`src/rtl/uart_pkg.sv`:
```
// Shared UART definitions: receiver state encoding and bit-period helper.
package uart_pkg;

  // Smallest bit period (in clocks) for which centre sampling still works.
  localparam int UART_MIN_PERIOD = 4;

  typedef enum logic [2:0] {
    IDLE,
    START,
    DATA,
    STOP,
    WAIT_IDLE
  } rx_state_t;

  // Clocks per bit, truncated; the transmitter uses the same rounding.
  function automatic int uart_period(input int clk_freq, input int baud_rate);
    return clk_freq / baud_rate;
  endfunction

endpackage

```
`src/rtl/sync_2ff.sv`:
```
// Two-flop synchronizer for asynchronous single-bit inputs.
module sync_2ff #(
  parameter logic RESET_VAL = 1'b1
) (
  input  logic clk,
  input  logic rst,
  input  logic d,
  output logic q
);

  logic meta;

  // Two flops in series give metastability time; both start at RESET_VAL.
  always_ff @(posedge clk or negedge rst) begin
    if (!rst) begin
      meta <= RESET_VAL;
      q    <= RESET_VAL;
    end else begin
      meta <= d;
      q    <= meta;
    end
  end

endmodule

```
`src/rtl/uart_rx.sv`:
```
// UART receiver: centre-sampled frames delivered through a one-entry
// valid/ready holding register, with framing-error and overrun pulses.
module uart_rx import uart_pkg::*; #(
  parameter int CLK_FREQ  = 50000000,
  parameter int BAUD_RATE = 9600,
  parameter int DATA_BITS = 8,
  parameter int STOP_BITS = 1
) (
  input  logic                 clk,
  input  logic                 rst,
  input  logic                 rx,
  output logic [DATA_BITS-1:0] data,
  output logic                 data_valid,
  input  logic                 data_ready,
  output logic                 frame_err,
  output logic                 overrun
);

  localparam int PERIOD = uart_period(CLK_FREQ, BAUD_RATE);
  localparam int HALF   = PERIOD / 2;
  localparam int CNT_W  = (PERIOD > 2) ? $clog2(PERIOD) : 2;
  localparam int BIT_W  = 4;

  localparam logic [CNT_W-1:0] CNT_HALF  = CNT_W'(HALF - 1);
  localparam logic [CNT_W-1:0] CNT_FULL  = CNT_W'(PERIOD - 1);
  localparam logic [BIT_W-1:0] LAST_DATA = BIT_W'(DATA_BITS - 1);
  localparam logic [BIT_W-1:0] LAST_STOP = BIT_W'(STOP_BITS - 1);

  if (PERIOD < UART_MIN_PERIOD) begin : g_bad_period
    $error("uart_rx: CLK_FREQ/BAUD_RATE must be at least 4");
  end
  if (DATA_BITS < 5 || DATA_BITS > 9) begin : g_bad_data_bits
    $error("uart_rx: DATA_BITS must be in 5..9");
  end
  if (STOP_BITS < 1 || STOP_BITS > 2) begin : g_bad_stop_bits
    $error("uart_rx: STOP_BITS must be 1 or 2");
  end

  rx_state_t            state;
  rx_state_t            state_next;
  logic                 rx_s;
  logic [CNT_W-1:0]     cnt;
  logic [BIT_W-1:0]     bit_cnt;
  logic [DATA_BITS-1:0] shift;
  logic                 stop_bad;
  logic                 tick_half;
  logic                 tick_full;
  logic                 sample_data;
  logic                 sample_stop;
  logic                 commit;
  logic                 frame_fail;

  // The line idles high, so the synchronizer resets to 1.
  sync_2ff #(
    .RESET_VAL(1'b1)
  ) u_sync (
    .clk(clk),
    .rst(rst),
    .d  (rx),
    .q  (rx_s)
  );

  assign tick_half = (cnt == CNT_HALF);
  assign tick_full = (cnt == CNT_FULL);

  // State register; reset aborts any frame in flight.
  always_ff @(posedge clk or negedge rst) begin
    if (!rst) begin
      state <= IDLE;
    end else begin
      state <= state_next;
    end
  end

  // Next state and per-cycle sampling strobes.
  always_comb begin
    state_next  = state;
    sample_data = 1'b0;
    sample_stop = 1'b0;
    commit      = 1'b0;
    frame_fail  = 1'b0;
    case (state)
      IDLE: begin
        if (!rx_s) begin
          state_next = START;
        end
      end
      START: begin
        if (tick_half) begin
          state_next = rx_s ? IDLE : DATA;
        end
      end
      DATA: begin
        if (tick_full) begin
          sample_data = 1'b1;
          if (bit_cnt == LAST_DATA) begin
            state_next = STOP;
          end
        end
      end
      STOP: begin
        if (tick_full) begin
          sample_stop = 1'b1;
          if (bit_cnt == LAST_STOP) begin
            if (stop_bad || !rx_s) begin
              frame_fail = 1'b1;
              state_next = WAIT_IDLE;
            end else begin
              commit     = 1'b1;
              state_next = IDLE;
            end
          end
        end
      end
      WAIT_IDLE: begin
        if (rx_s) begin
          state_next = IDLE;
        end
      end
      default: begin
        state_next = IDLE;
      end
    endcase
  end

  // Bit timing: count clocks within a bit, restart on every state change.
  always_ff @(posedge clk or negedge rst) begin
    if (!rst) begin
      cnt     <= '0;
      bit_cnt <= '0;
    end else if (state_next != state) begin
      cnt     <= '0;
      bit_cnt <= '0;
    end else if (state == DATA || state == STOP) begin
      if (tick_full) begin
        cnt     <= '0;
        bit_cnt <= bit_cnt + BIT_W'(1);
      end else begin
        cnt <= cnt + CNT_W'(1);
      end
    end else if (state == START) begin
      cnt <= cnt + CNT_W'(1);
    end else begin
      cnt     <= '0;
      bit_cnt <= '0;
    end
  end

  // Data bits arrive LSB first, so shift in from the top.
  always_ff @(posedge clk or negedge rst) begin
    if (!rst) begin
      shift <= '0;
    end else if (sample_data) begin
      shift <= {rx_s, shift[DATA_BITS-1:1]};
    end
  end

  // Remember any low stop sample before the final one of the frame.
  always_ff @(posedge clk or negedge rst) begin
    if (!rst) begin
      stop_bad <= 1'b0;
    end else if (state != STOP) begin
      stop_bad <= 1'b0;
    end else if (sample_stop && !rx_s) begin
      stop_bad <= 1'b1;
    end
  end

  // Holding register: a commit always wins, even over a pending handshake.
  always_ff @(posedge clk or negedge rst) begin
    if (!rst) begin
      data       <= '0;
      data_valid <= 1'b0;
      frame_err  <= 1'b0;
      overrun    <= 1'b0;
    end else begin
      frame_err <= frame_fail;
      overrun   <= 1'b0;
      if (commit) begin
        data       <= shift;
        data_valid <= 1'b1;
        overrun    <= data_valid && !data_ready;
      end else if (data_valid && data_ready) begin
        data_valid <= 1'b0;
      end
    end
  end

endmodule
```
`config.mk`:
```
export PLATFORM = asap7
export DESIGN_NAME = uart_rx
export DESIGN_NICKNAME = d
export VERILOG_FILES = /design/src/rtl/uart_pkg.sv /design/src/rtl/sync_2ff.sv /design/src/rtl/uart_rx.sv
export SDC_FILE = /design/constraint.sdc
export NUM_CORES = 1
export LEC_CHECK = 0
export BUFFER_PORTS_ARGS = -buffer_cell BUFx2_ASAP7_75t_R
export CORE_ASPECT_RATIO = 1.5
export CORE_UTILIZATION = 41
export CORNER = TC
export CTS_CLUSTER_DIAMETER = 40
export DETAILED_ROUTE_END_ITERATION = 8
export HOLD_SLACK_MARGIN = 8.0
export MAX_ROUTING_LAYER = M5
export SETUP_SLACK_MARGIN = 20.0
export SYNTH_ARGS = -nofsm -noshare
export SYNTH_HDL_FRONTEND = slang
export SYNTH_HIERARCHICAL = 1
export SYNTH_MINIMUM_KEEP_SIZE = 0
export SYNTH_SLANG_ARGS = --single-unit
```
`constraint.sdc`:
```
# times in ps, capacitances in fF
create_clock -name clk -period 300 [get_ports clk]
set_clock_uncertainty 10 [all_clocks]
set_input_delay 45 -clock clk [delete_from_list [all_inputs] [get_ports clk]]
set_output_delay 45 -clock clk [all_outputs]
set_load 1 [all_outputs]
```
==> results of run 1 <==
power by group through the flow:
stage          Combinational (mW)  Sequential (mW)  Clock (mW)
2_1_floorplan             0.00500           0.0980           0
3_3_place_gp              0.00945           0.0980           0
3_5_place_dp              0.00945           0.0980           0
4_1_cts                    0.0117           0.0943       0.103
5_1_grt                    0.0128           0.0942       0.107
6_report                   0.0119           0.0943       0.101
stage by stage:
| step | util (%) | setup slack [ps] | cell area (µm²) | hold WS (ps) |
|---|---|---|---|---|
| finish | 57.8 | -14.2 | 43.3 | 13.8 |
| global route | 57.8 | -23.2 | 43.3 | 9.83 |
| CTS | 56.4 | -13.2 | 42.3 | 10.7 |
| detailed placement | 52.0 | -7.85 | 39.0 | 40.6 |
| global placement | 52.0 | -8.17 | 39.0 | 40.5 |
| floorplan | - | -37.8 | 34.2 | 8.33 |
layout make-up:
cell class	instances	area share [%]
clock inverter	1	0.168
timing repair buffer	70	14.1
multi-input combinational	134	34.7
tie	42	4.24
clock buffer	7	1.78
sequential	42	36.7
inverter	28	2.96
tap	78	5.25
placed cells by master, fill, tap and decap left out, drive strengths merged, types with 6 or more instances in the layout:
| master | netlist | layout |
|---|---|---|
| DFFASRHQN | 42 | 42 |
| AND3 | 17 | 17 |
| AOI21 | 12 | 12 |
| AND2 | 14 | 14 |
| BUF | 11 | 77 |
| OA21 | 9 | 9 |
| AND5 | 6 | 6 |
| TIEHI | 2 | 42 |
| OR3 | 10 | 10 |
| AO21 | 7 | 7 |
| INV | 28 | 29 |
| NAND2 | 22 | 22 |
metal layers:
metal  vias up  GRT usage [%]  share of wire [%]
M2        1270           11.8                 35
M3          60           16.1                 59
M6           0              -                  0
M1         899              -                  -
M5           0           2.03                2.0
M7           -              -                  0
M4          12           1.51                3.8
worst reg2reg max path: stages (launching register included):
cell and delay (ps):
DFFASRHQNx1 71, OR5x1 62, OR3x1 36, OR3x1 37, OR3x1 39, OAI21x1 15
AND3x2 28
what timing repair did:
action / CTS / global route
resized for setup: 16 / 4
pin swaps: 14 / 11
endpoints found under the setup margin: 35 / 35
cloned: 2 / 0
setup buffers: 6 / 8
hold buffers: 10 / 0
hold endpoints to repair: 21 / 0
cell families (layout without fill, tap and decap cells):
logic type,after synthesis,count (layout),share of synthesized area (%)
AND/OR/NAND/NOR,92,92,27.5
buffers and inverters,39,106,6.94
flip-flops,42,42,49.8
AO/OA/AOI/OAI,39,39,13.9
XOR/XNOR,3,3,1.51
other,2,42,0.274
registers in the layout (all words and copies together) (netlist names):
register,flops
bit_cnt,4
cnt,13
data,8
data_valid,1
frame_err,1
overrun,1
shift,8
state,3
stop_bad,1
u_sync/meta,1
u_sync/q,1
how the worst max path moves through the flow:
stage,start,to
finish,cnt[2],cnt[12]
global route,cnt[2],cnt[12]
CTS,cnt[1],cnt[12]
detailed placement,cnt[2],bit_cnt[0]
global placement,cnt[2],bit_cnt[0]
floorplan,cnt[1],cnt[12]
==> flow_summary.toml, run 1 <==
[final_layout]
fillCellCount = 432
area_growth_pct = 35.7
nNetsFinal = 327
drive_gt1_share_pct = 37.7
n_antenna_cell = 0
seq_area_um2 = 15.9
finalNonFillerCells = 402
multi_input_area_um2 = 15.1

[setup_path]
endpoint_kind = "register"
cp.depth = 6
cp.required_ps = 329
r2r_end = "cnt[12]"
cp.arrival_ps = 344
crit_top_cell = "OR3x1"
path_delay_family = "simple AND/OR/NAND/NOR gates"
cp_num_buf_inv = 0
r2r_start = "cnt[2]"
slowest_delay_ps = 71
r2r_slack_ps = -14
critPathLaunchType = "register"
worstSetupPathType = "register to register"
critical_path.slowest_cell = "DFFASRHQNx1"
path_cells = "OR5x1, OR3x1, OR3x1, OR3x1, OAI21x1, AND3x2"
r2r_cells = 6
cp_max_fo = 4

[logic_synthesis]
syn_area_um2 = 31.9
avgSynthCellArea_um2 = 0.147
yosys.cell_count.top_type = "DFFASRHQNx1"
synth_seq_cells = 42
yosysTopAreaCellShare_pct = 49.8
netlist_top_cells_area = "DFFASRHQNx1 50%, NAND2x1 6.0%, AND3x1 4.4%"
ys_seq_area_share_pct = 49.8
synth_cells = 217
ys_async_sr_fraction_pct = 100
synth_cell_type_count = 30
netlist_top_cells_count = "42 x DFFASRHQNx1, 26 x INVx1, 22 x NAND2x1, 16 x AND3x1, 14 x AND2x2"
synth_top_cell_by_area = "DFFASRHQNx1"
yosysWarnings = 33
synth_flop_cell = "DFFASRHQNx1"

[sta]
slew_violations = 0
setup_viol = 3
tightest_slew_ps = 79.2
min_period_ps = 314
post-route-period-util_pct = 105
max_freq_mhz = 3180
max-slew-margin-rel_pct = 75.2
finalWorstSetupSlack_ps = -14.2
final-hold-violation-count = 0
rsz0062_at_grt = "true"
setup-tns-final_ps = -23.2

[die]
fp-row-count = 39
die_area_um2 = 118
die_y_um = 12.8
ios = 15
start_util_pct = 42.6
core_area_um2 = 75.1
die-width_um = 9.21

[drt]
wl_um = 602
firstDrtPassIters = 3
wl_m2_um = 209
wire_per_inst_um = 1.50
drc = 0
wl_m4_um = 23
drt-initial-drc-count = 27
wl_m3_um = 356
vias = 2241
vias_per_cell = 5.57
drtAntennaViolNets = 0

[power]
comb_power_share_pct = 5.7
power.share.clock_pct = 48.9
power-per-cell-area_nw_per_um2 = 4790
power_mw = 0.208
switching_share_pct = 31.1
p_sw_mw = 0.0646
p_seq_share_pct = 45.4
leakage_nw = 39.2
vdd_drop_max_mv = 1.59
p_int_mw = 0.143

[clocking]
clk_latency_ps = 56
cts_sinks = 42
clkTransAtPathRegs_ps = 38
cts_tree = "built"
clock-root-buffer = "BUFx2"
cts_buffers = 5
cts_max_level = 2
clockBufferDepth = 2

[run_status]
outcome = "complete, but fails checks"
violations = "negative setup slack"

[global_route]
first_global_vias = 2116
grt_overflow = 0
grt_max_degree = 25
track_usage_pct = 8.57
grt_pass1_wl_um = 986

[run]
max_cap_violations = 0

[placement]
gp_congestion = 0.522
numPortBuffers = 14
dp_cells = 368
dpl.hpwl_um = 443

[worst_hold_path]
min_path_type = "primary input to async pin"
No activity file was read; power rests on OpenSTA's default activity.
==> inputs of run 2 (changes only) <==
- CORE_MARGIN: not set -> 0.5
- SYNTH_HIERARCHICAL: 1 -> not set
- SYNTH_MINIMUM_KEEP_SIZE: 0 -> not set
==> run 2 against run 1 <==
  * The run now ends clean
  * Critical path depth fell by 1
  * Via count fell by 11%
  * Non-clock buffer count fell by 23
  * Routed wire length fell by 15%
  * Largest cell class unchanged
==> flow_summary.toml, run 2 <==
[drt]
wl_um = 509
drc = 0
vias = 2005
drtAntennaViolNets = 0
drt-initial-drc-count = 17
firstDrtPassIters = 3
wire_per_inst_um = 1.41
vias_per_cell = 5.55

[logic_synthesis]
syn_area_um2 = 30.0
yosys.cell_count.top_type = "DFFASRHQNx1"
yosysTopAreaCellShare_pct = 53.0
netlist_top_cells_area = "DFFASRHQNx1 53%, AOI21x1 7.0%, OA21x2 4.4%"
netlist_top_cells_count = "42 x DFFASRHQNx1, 25 x INVx1, 18 x AOI21x1, 15 x NAND2x1, 14 x AND2x2"
avgSynthCellArea_um2 = 0.155
ys_async_sr_fraction_pct = 100
synth_cells = 194
ys_seq_area_share_pct = 53.0
synth_top_cell_by_area = "DFFASRHQNx1"
synth_flop_cell = "DFFASRHQNx1"
synth_seq_cells = 42
synth_cell_type_count = 25
yosysWarnings = 1

[sta]
final-hold-violation-count = 0
slew_violations = 0
min_period_ps = 295
finalWorstSetupSlack_ps = 5.42
setup_viol = 0
post-route-period-util_pct = 98.2
tightest_slew_ps = 197
rsz0062_at_grt = "true"
max_freq_mhz = 3390
max-slew-margin-rel_pct = 38.4

[setup_path]
startpoint = "cnt[2]"
cp.required_ps = 324
worstSetupPathType = "register to register"
cp.arrival_ps = 319
slowest_delay_ps = 67
path_delay_family = "simple AND/OR/NAND/NOR gates"
r2r_start = "cnt[2]"
cp.depth = 5
cp_num_buf_inv = 0
cp_max_fo = 8
critPathLaunchType = "register"
r2r_end = "shift[6]"
crit_path_end = "shift[6]"
r2r_slack_ps = 5
path_cells = "OR3x1, OR5x1, OR4x2, AND2x2, AOI21x1"
critical_path.slowest_cell = "DFFASRHQNx1"
r2r_cells = 5
endpoint_kind = "register"

[worst_hold_path]
min_path_type = "primary input to async pin"

[clocking]
cts_sinks = 42
clockBufferDepth = 2
cts_buffers = 5
clock-root-buffer = "BUFx2"
clk_latency_ps = 54
cts_max_level = 2
cts_tree = "built"
clkTransAtPathRegs_ps = 36

[final_layout]
max_flop_register = "cnt"
final_cell_mix = "42 x DFFASRHQNx1, 42 x TIEHIx1, 26 x BUFx2, 25 x INVx1, 23 x BUFx3"
postLayoutCellArea_um2 = 39.0
finalNonFillerCells = 361
reg_top3 = "cnt (13), data (8), shift (8)"
nNetsFinal = 289
utilization_pct = 55.0
drive_gt1_share_pct = 33.7
largest_reg_flops = 13
n_antenna_cell = 0
area_growth_pct = 29.8

[placement]
dp_slack_ps = 4.00
numPortBuffers = 14
dp_cells = 344
gp_congestion = 0.526
dpl_cell_area_um2 = 37.0
dpl.hpwl_um = 380

[die]
fp-row-count = 38
ios = 15
start_util_pct = 42.4
core_area_um2 = 70.9
die_y_um = 11.5
die-width_um = 7.99
die_area_um2 = 91.8

[power]
leakage_nw = 32.9
vdd_drop_max_mv = 1.82
power-per-cell-area_nw_per_um2 = 4550

[global_route]
grt_max_degree = 43
first_global_vias = 1898
track_usage_pct = 9.55
grt_pass1_wl_um = 865
grt_overflow = 0

[run]
max_cap_violations = 0

[run_status]
outcome = "finished clean"
run 2: through the flow:
stage          power (mW)  hold slack, ps  setup TNS, ps
2_1_floorplan       0.102            8.33           -206
3_3_place_gp        0.107            37.7              0
3_5_place_dp        0.107            37.7              0
4_1_cts             0.179            13.9              0
5_1_grt             0.184            14.3          -13.4
6_report            0.177            8.32              0
run 2: worst min path at each step:
stage	start	to	slack, ps
6_report	rst	bit_cnt[0]	8
3_3_place_gp	u_sync.meta	u_sync.q	38
2_1_floorplan	rst	u_sync.meta	8
5_1_grt	rst	bit_cnt[0]	14
4_1_cts	rst	frame_err	14
3_5_place_dp	u_sync.meta	u_sync.q	38
run 2: final cells by class:
class | instances | area (µm²)
well taps | 76 | 2.22
multi-input cells | 122 | 13.3
fillers | 389 | 31.9
flip-flops and latches | 42 | 15.9
clock buffers | 7 | 0.510
tie cells | 42 | 1.84
inverters | 25 | 1.09
repair buffers | 47 | 4.13
run 2: timing repair:
action | 4_1_cts | 5_1_grt
hold endpoints to repair | 3 | 0
endpoints found under the setup margin | 34 | 37
setup buffers | 2 | 3
gates resized for setup | 3 | 11
pin swaps | 4 | 6
hold buffers | 5 | 0
run 2: where the power goes:
part / internal (mW) / leakage, nW / switching, mW / total, mW
logic: 0.00172 / 26.2 / 0.00807 / 0.00982
clock network: 0.0236 / 0.477 / 0.0497 / 0.0733
registers: 0.0942 / 6.17 / 0.000180 / 0.0943
total: 0.119 / 32.9 / 0.0580 / 0.177
run 2: cell families after synthesis:
kind of cell	after synthesis	synth area share, %
xor gates and xnor gates	3	1.60
buffers and inverters	29	4.71
and+or+nand+nor	76	24.0
DFF	42	53.0
other	1	0.146
AOI/OAI and AO/OA	43	16.5
run 2: per-layer routing:
layer,vias up,GRT usage [%],wire [µm]
M7,-,-,0
M4,12,2.04,27
M5,0,2.33,12
M1,796,-,-
M6,0,-,0
M3,68,16.4,287
M2,1129,14.7,181
==> inputs of run 3 (changes only) <==
- RECOVER_POWER: not set -> 100
==> run 3 against run 2 <==
  * Sequential share of layout area increased by 0.32 points
  * Clock power about the same
  * Combinational power barely moved
  * Critical endpoint unchanged
  * Non-clock buffer count did not move
  * Critical path type unchanged
  * Sequential power is essentially flat
  * Worst setup slack barely moved
  * Critical path depth stayed put
==> flow_summary.toml, run 3 (synthesis gave the netlist of run 2 again) <==
[drt]
drtAntennaViolNets = 0
wl_m3_um = 288
wl_m4_um = 24
vias = 2004
drt-initial-drc-count = 17
wl_um = 511
wire_per_inst_um = 1.42
vias_per_cell = 5.55
wl_m2_um = 185
drc = 0
firstDrtPassIters = 3

[global_route]
first_global_vias = 1898
grt_overflow = 0
grt_max_degree = 43
grt_pass1_wl_um = 865
track_usage_pct = 9.55

[die]
die_area_um2 = 91.8
fp-row-count = 38
start_util_pct = 42.4
die-width_um = 7.99
ios = 15
die_y_um = 11.5
core_area_um2 = 70.9

[sta]
timing.hold.ws_ps = 7.54
rsz0062_at_grt = "true"
tightest_slew_ps = 201
max_freq_mhz = 3390
post-route-period-util_pct = 98.2
max-slew-margin-rel_pct = 37.3
setup-tns-final_ps = 0
min_period_ps = 295
final-hold-violation-count = 0
finalWorstSetupSlack_ps = 5.38
slew_violations = 0
setup_viol = 0

[power]
vdd_drop_max_mv = 1.82
power-per-cell-area_nw_per_um2 = 4580
leakage_nw = 31.8

[final_layout]
finalNonFillerCells = 361
utilization_pct = 54.6
area_growth_pct = 28.8
max_flop_register = "cnt"
drive_gt1_share_pct = 33.7
nNetsFinal = 289
largest_reg_flops = 13
reg_top3 = "cnt (13), data (8), shift (8)"
seq_area_um2 = 15.9
n_antenna_cell = 0
final_cell_mix = "42 x DFFASRHQNx1, 42 x TIEHIx1, 29 x BUFx2, 25 x INVx1, 23 x BUFx3"
fillCellCount = 394
multi_input_area_um2 = 13.2

[placement]
dp_slack_ps = 4.00
gp_congestion = 0.526
dp_cells = 344
dpl.hpwl_um = 380
numPortBuffers = 14

[setup_path]
r2r_cells = 5
r2r_end = "shift[6]"
startpoint = "cnt[2]"
cp.required_ps = 324
worstSetupPathType = "register to register"
critPathLaunchType = "register"
cp.arrival_ps = 319
r2r_slack_ps = 5
crit_path_end = "shift[6]"
r2r_start = "cnt[2]"
endpoint_kind = "register"
cp_max_fo = 8

[run_status]
outcome = "finished clean"

[clocking]
cts_sinks = 42
cts_max_level = 2
clk_latency_ps = 54
clkTransAtPathRegs_ps = 36
cts_tree = "built"
clockBufferDepth = 2
clock-root-buffer = "BUFx2"
cts_buffers = 5

[worst_hold_path]
min_path_type = "primary input to async pin"

[run]
max_cap_violations = 0
## run 3: cell types whose count changed in the layout (fill, tap and decap cells not counted)
cell / previous run / this run
OR2x6: 1 / 0
OR2x2: 6 / 7
BUFx6f: 5 / 2
BUFx2: 26 / 29
## run 3: metrics by stage
stage | cell area (µm²) | power [mW]
2_1_floorplan | 32.0 | 0.102
3_3_place_gp | 37.0 | 0.107
3_5_place_dp | 37.0 | 0.107
4_1_cts | 38.2 | 0.179
5_1_grt | 38.7 | 0.184
6_report | 38.7 | 0.177
## run 3: how the worst min path moves through the flow
stage                           start          end  slack (ps)  cells after the start
after floorplan                   rst  u_sync.meta           8                      0
after global placement    u_sync.meta     u_sync.q          38                      1
after detailed placement  u_sync.meta     u_sync.q          38                      1
after CTS                         rst    frame_err          14                      1
after global routing              rst   bit_cnt[0]          14                      1
final                             rst   bit_cnt[0]           8                      1
## run 3: critical path: stages, from the launching register on
cell	delay (ps)
DFFASRHQNx1	67
OR3x1	37
OR5x1	52
OR4x2	66
AND2x2	31
AOI21x1	11
## run 3: repair_timing
| action | CTS | global route |
|---|---|---|
| gates resized for setup | 3 | 11 |
| endpoints found under the setup margin | 34 | 37 |
| setup buffers | 2 | 3 |
| hold buffers | 5 | 0 |
| endpoints found under the hold margin | 3 | 0 |
| pin swaps | 4 | 6 |
## run 3: routing by layer
layer  vias up  part of all wire [%]  global-route usage, %
M1         796                     -                      -
M2        1136                    36                   14.7
M3          60                    56                   16.4
M4          12                   4.7                   2.04
M5           0                   2.3                   2.33
M6           0                     0                      -
M7           -                     0                      -
## run 3: final cells by class
cell class	instances	share of cell area (%)
flip-flops and latches	42	41.1
multi-input cells	122	34.1
repair buffers	47	10.1
well taps	76	5.73
tie cells	42	4.75
inverters	25	2.83
clock buffers	7	1.32
## run 3: where the power goes
| part | internal (mW) | switching [mW] |
|---|---|---|
| sequential | 0.0942 | 0.000180 |
| combinational | 0.00172 | 0.00808 |
| clock | 0.0236 | 0.0497 |
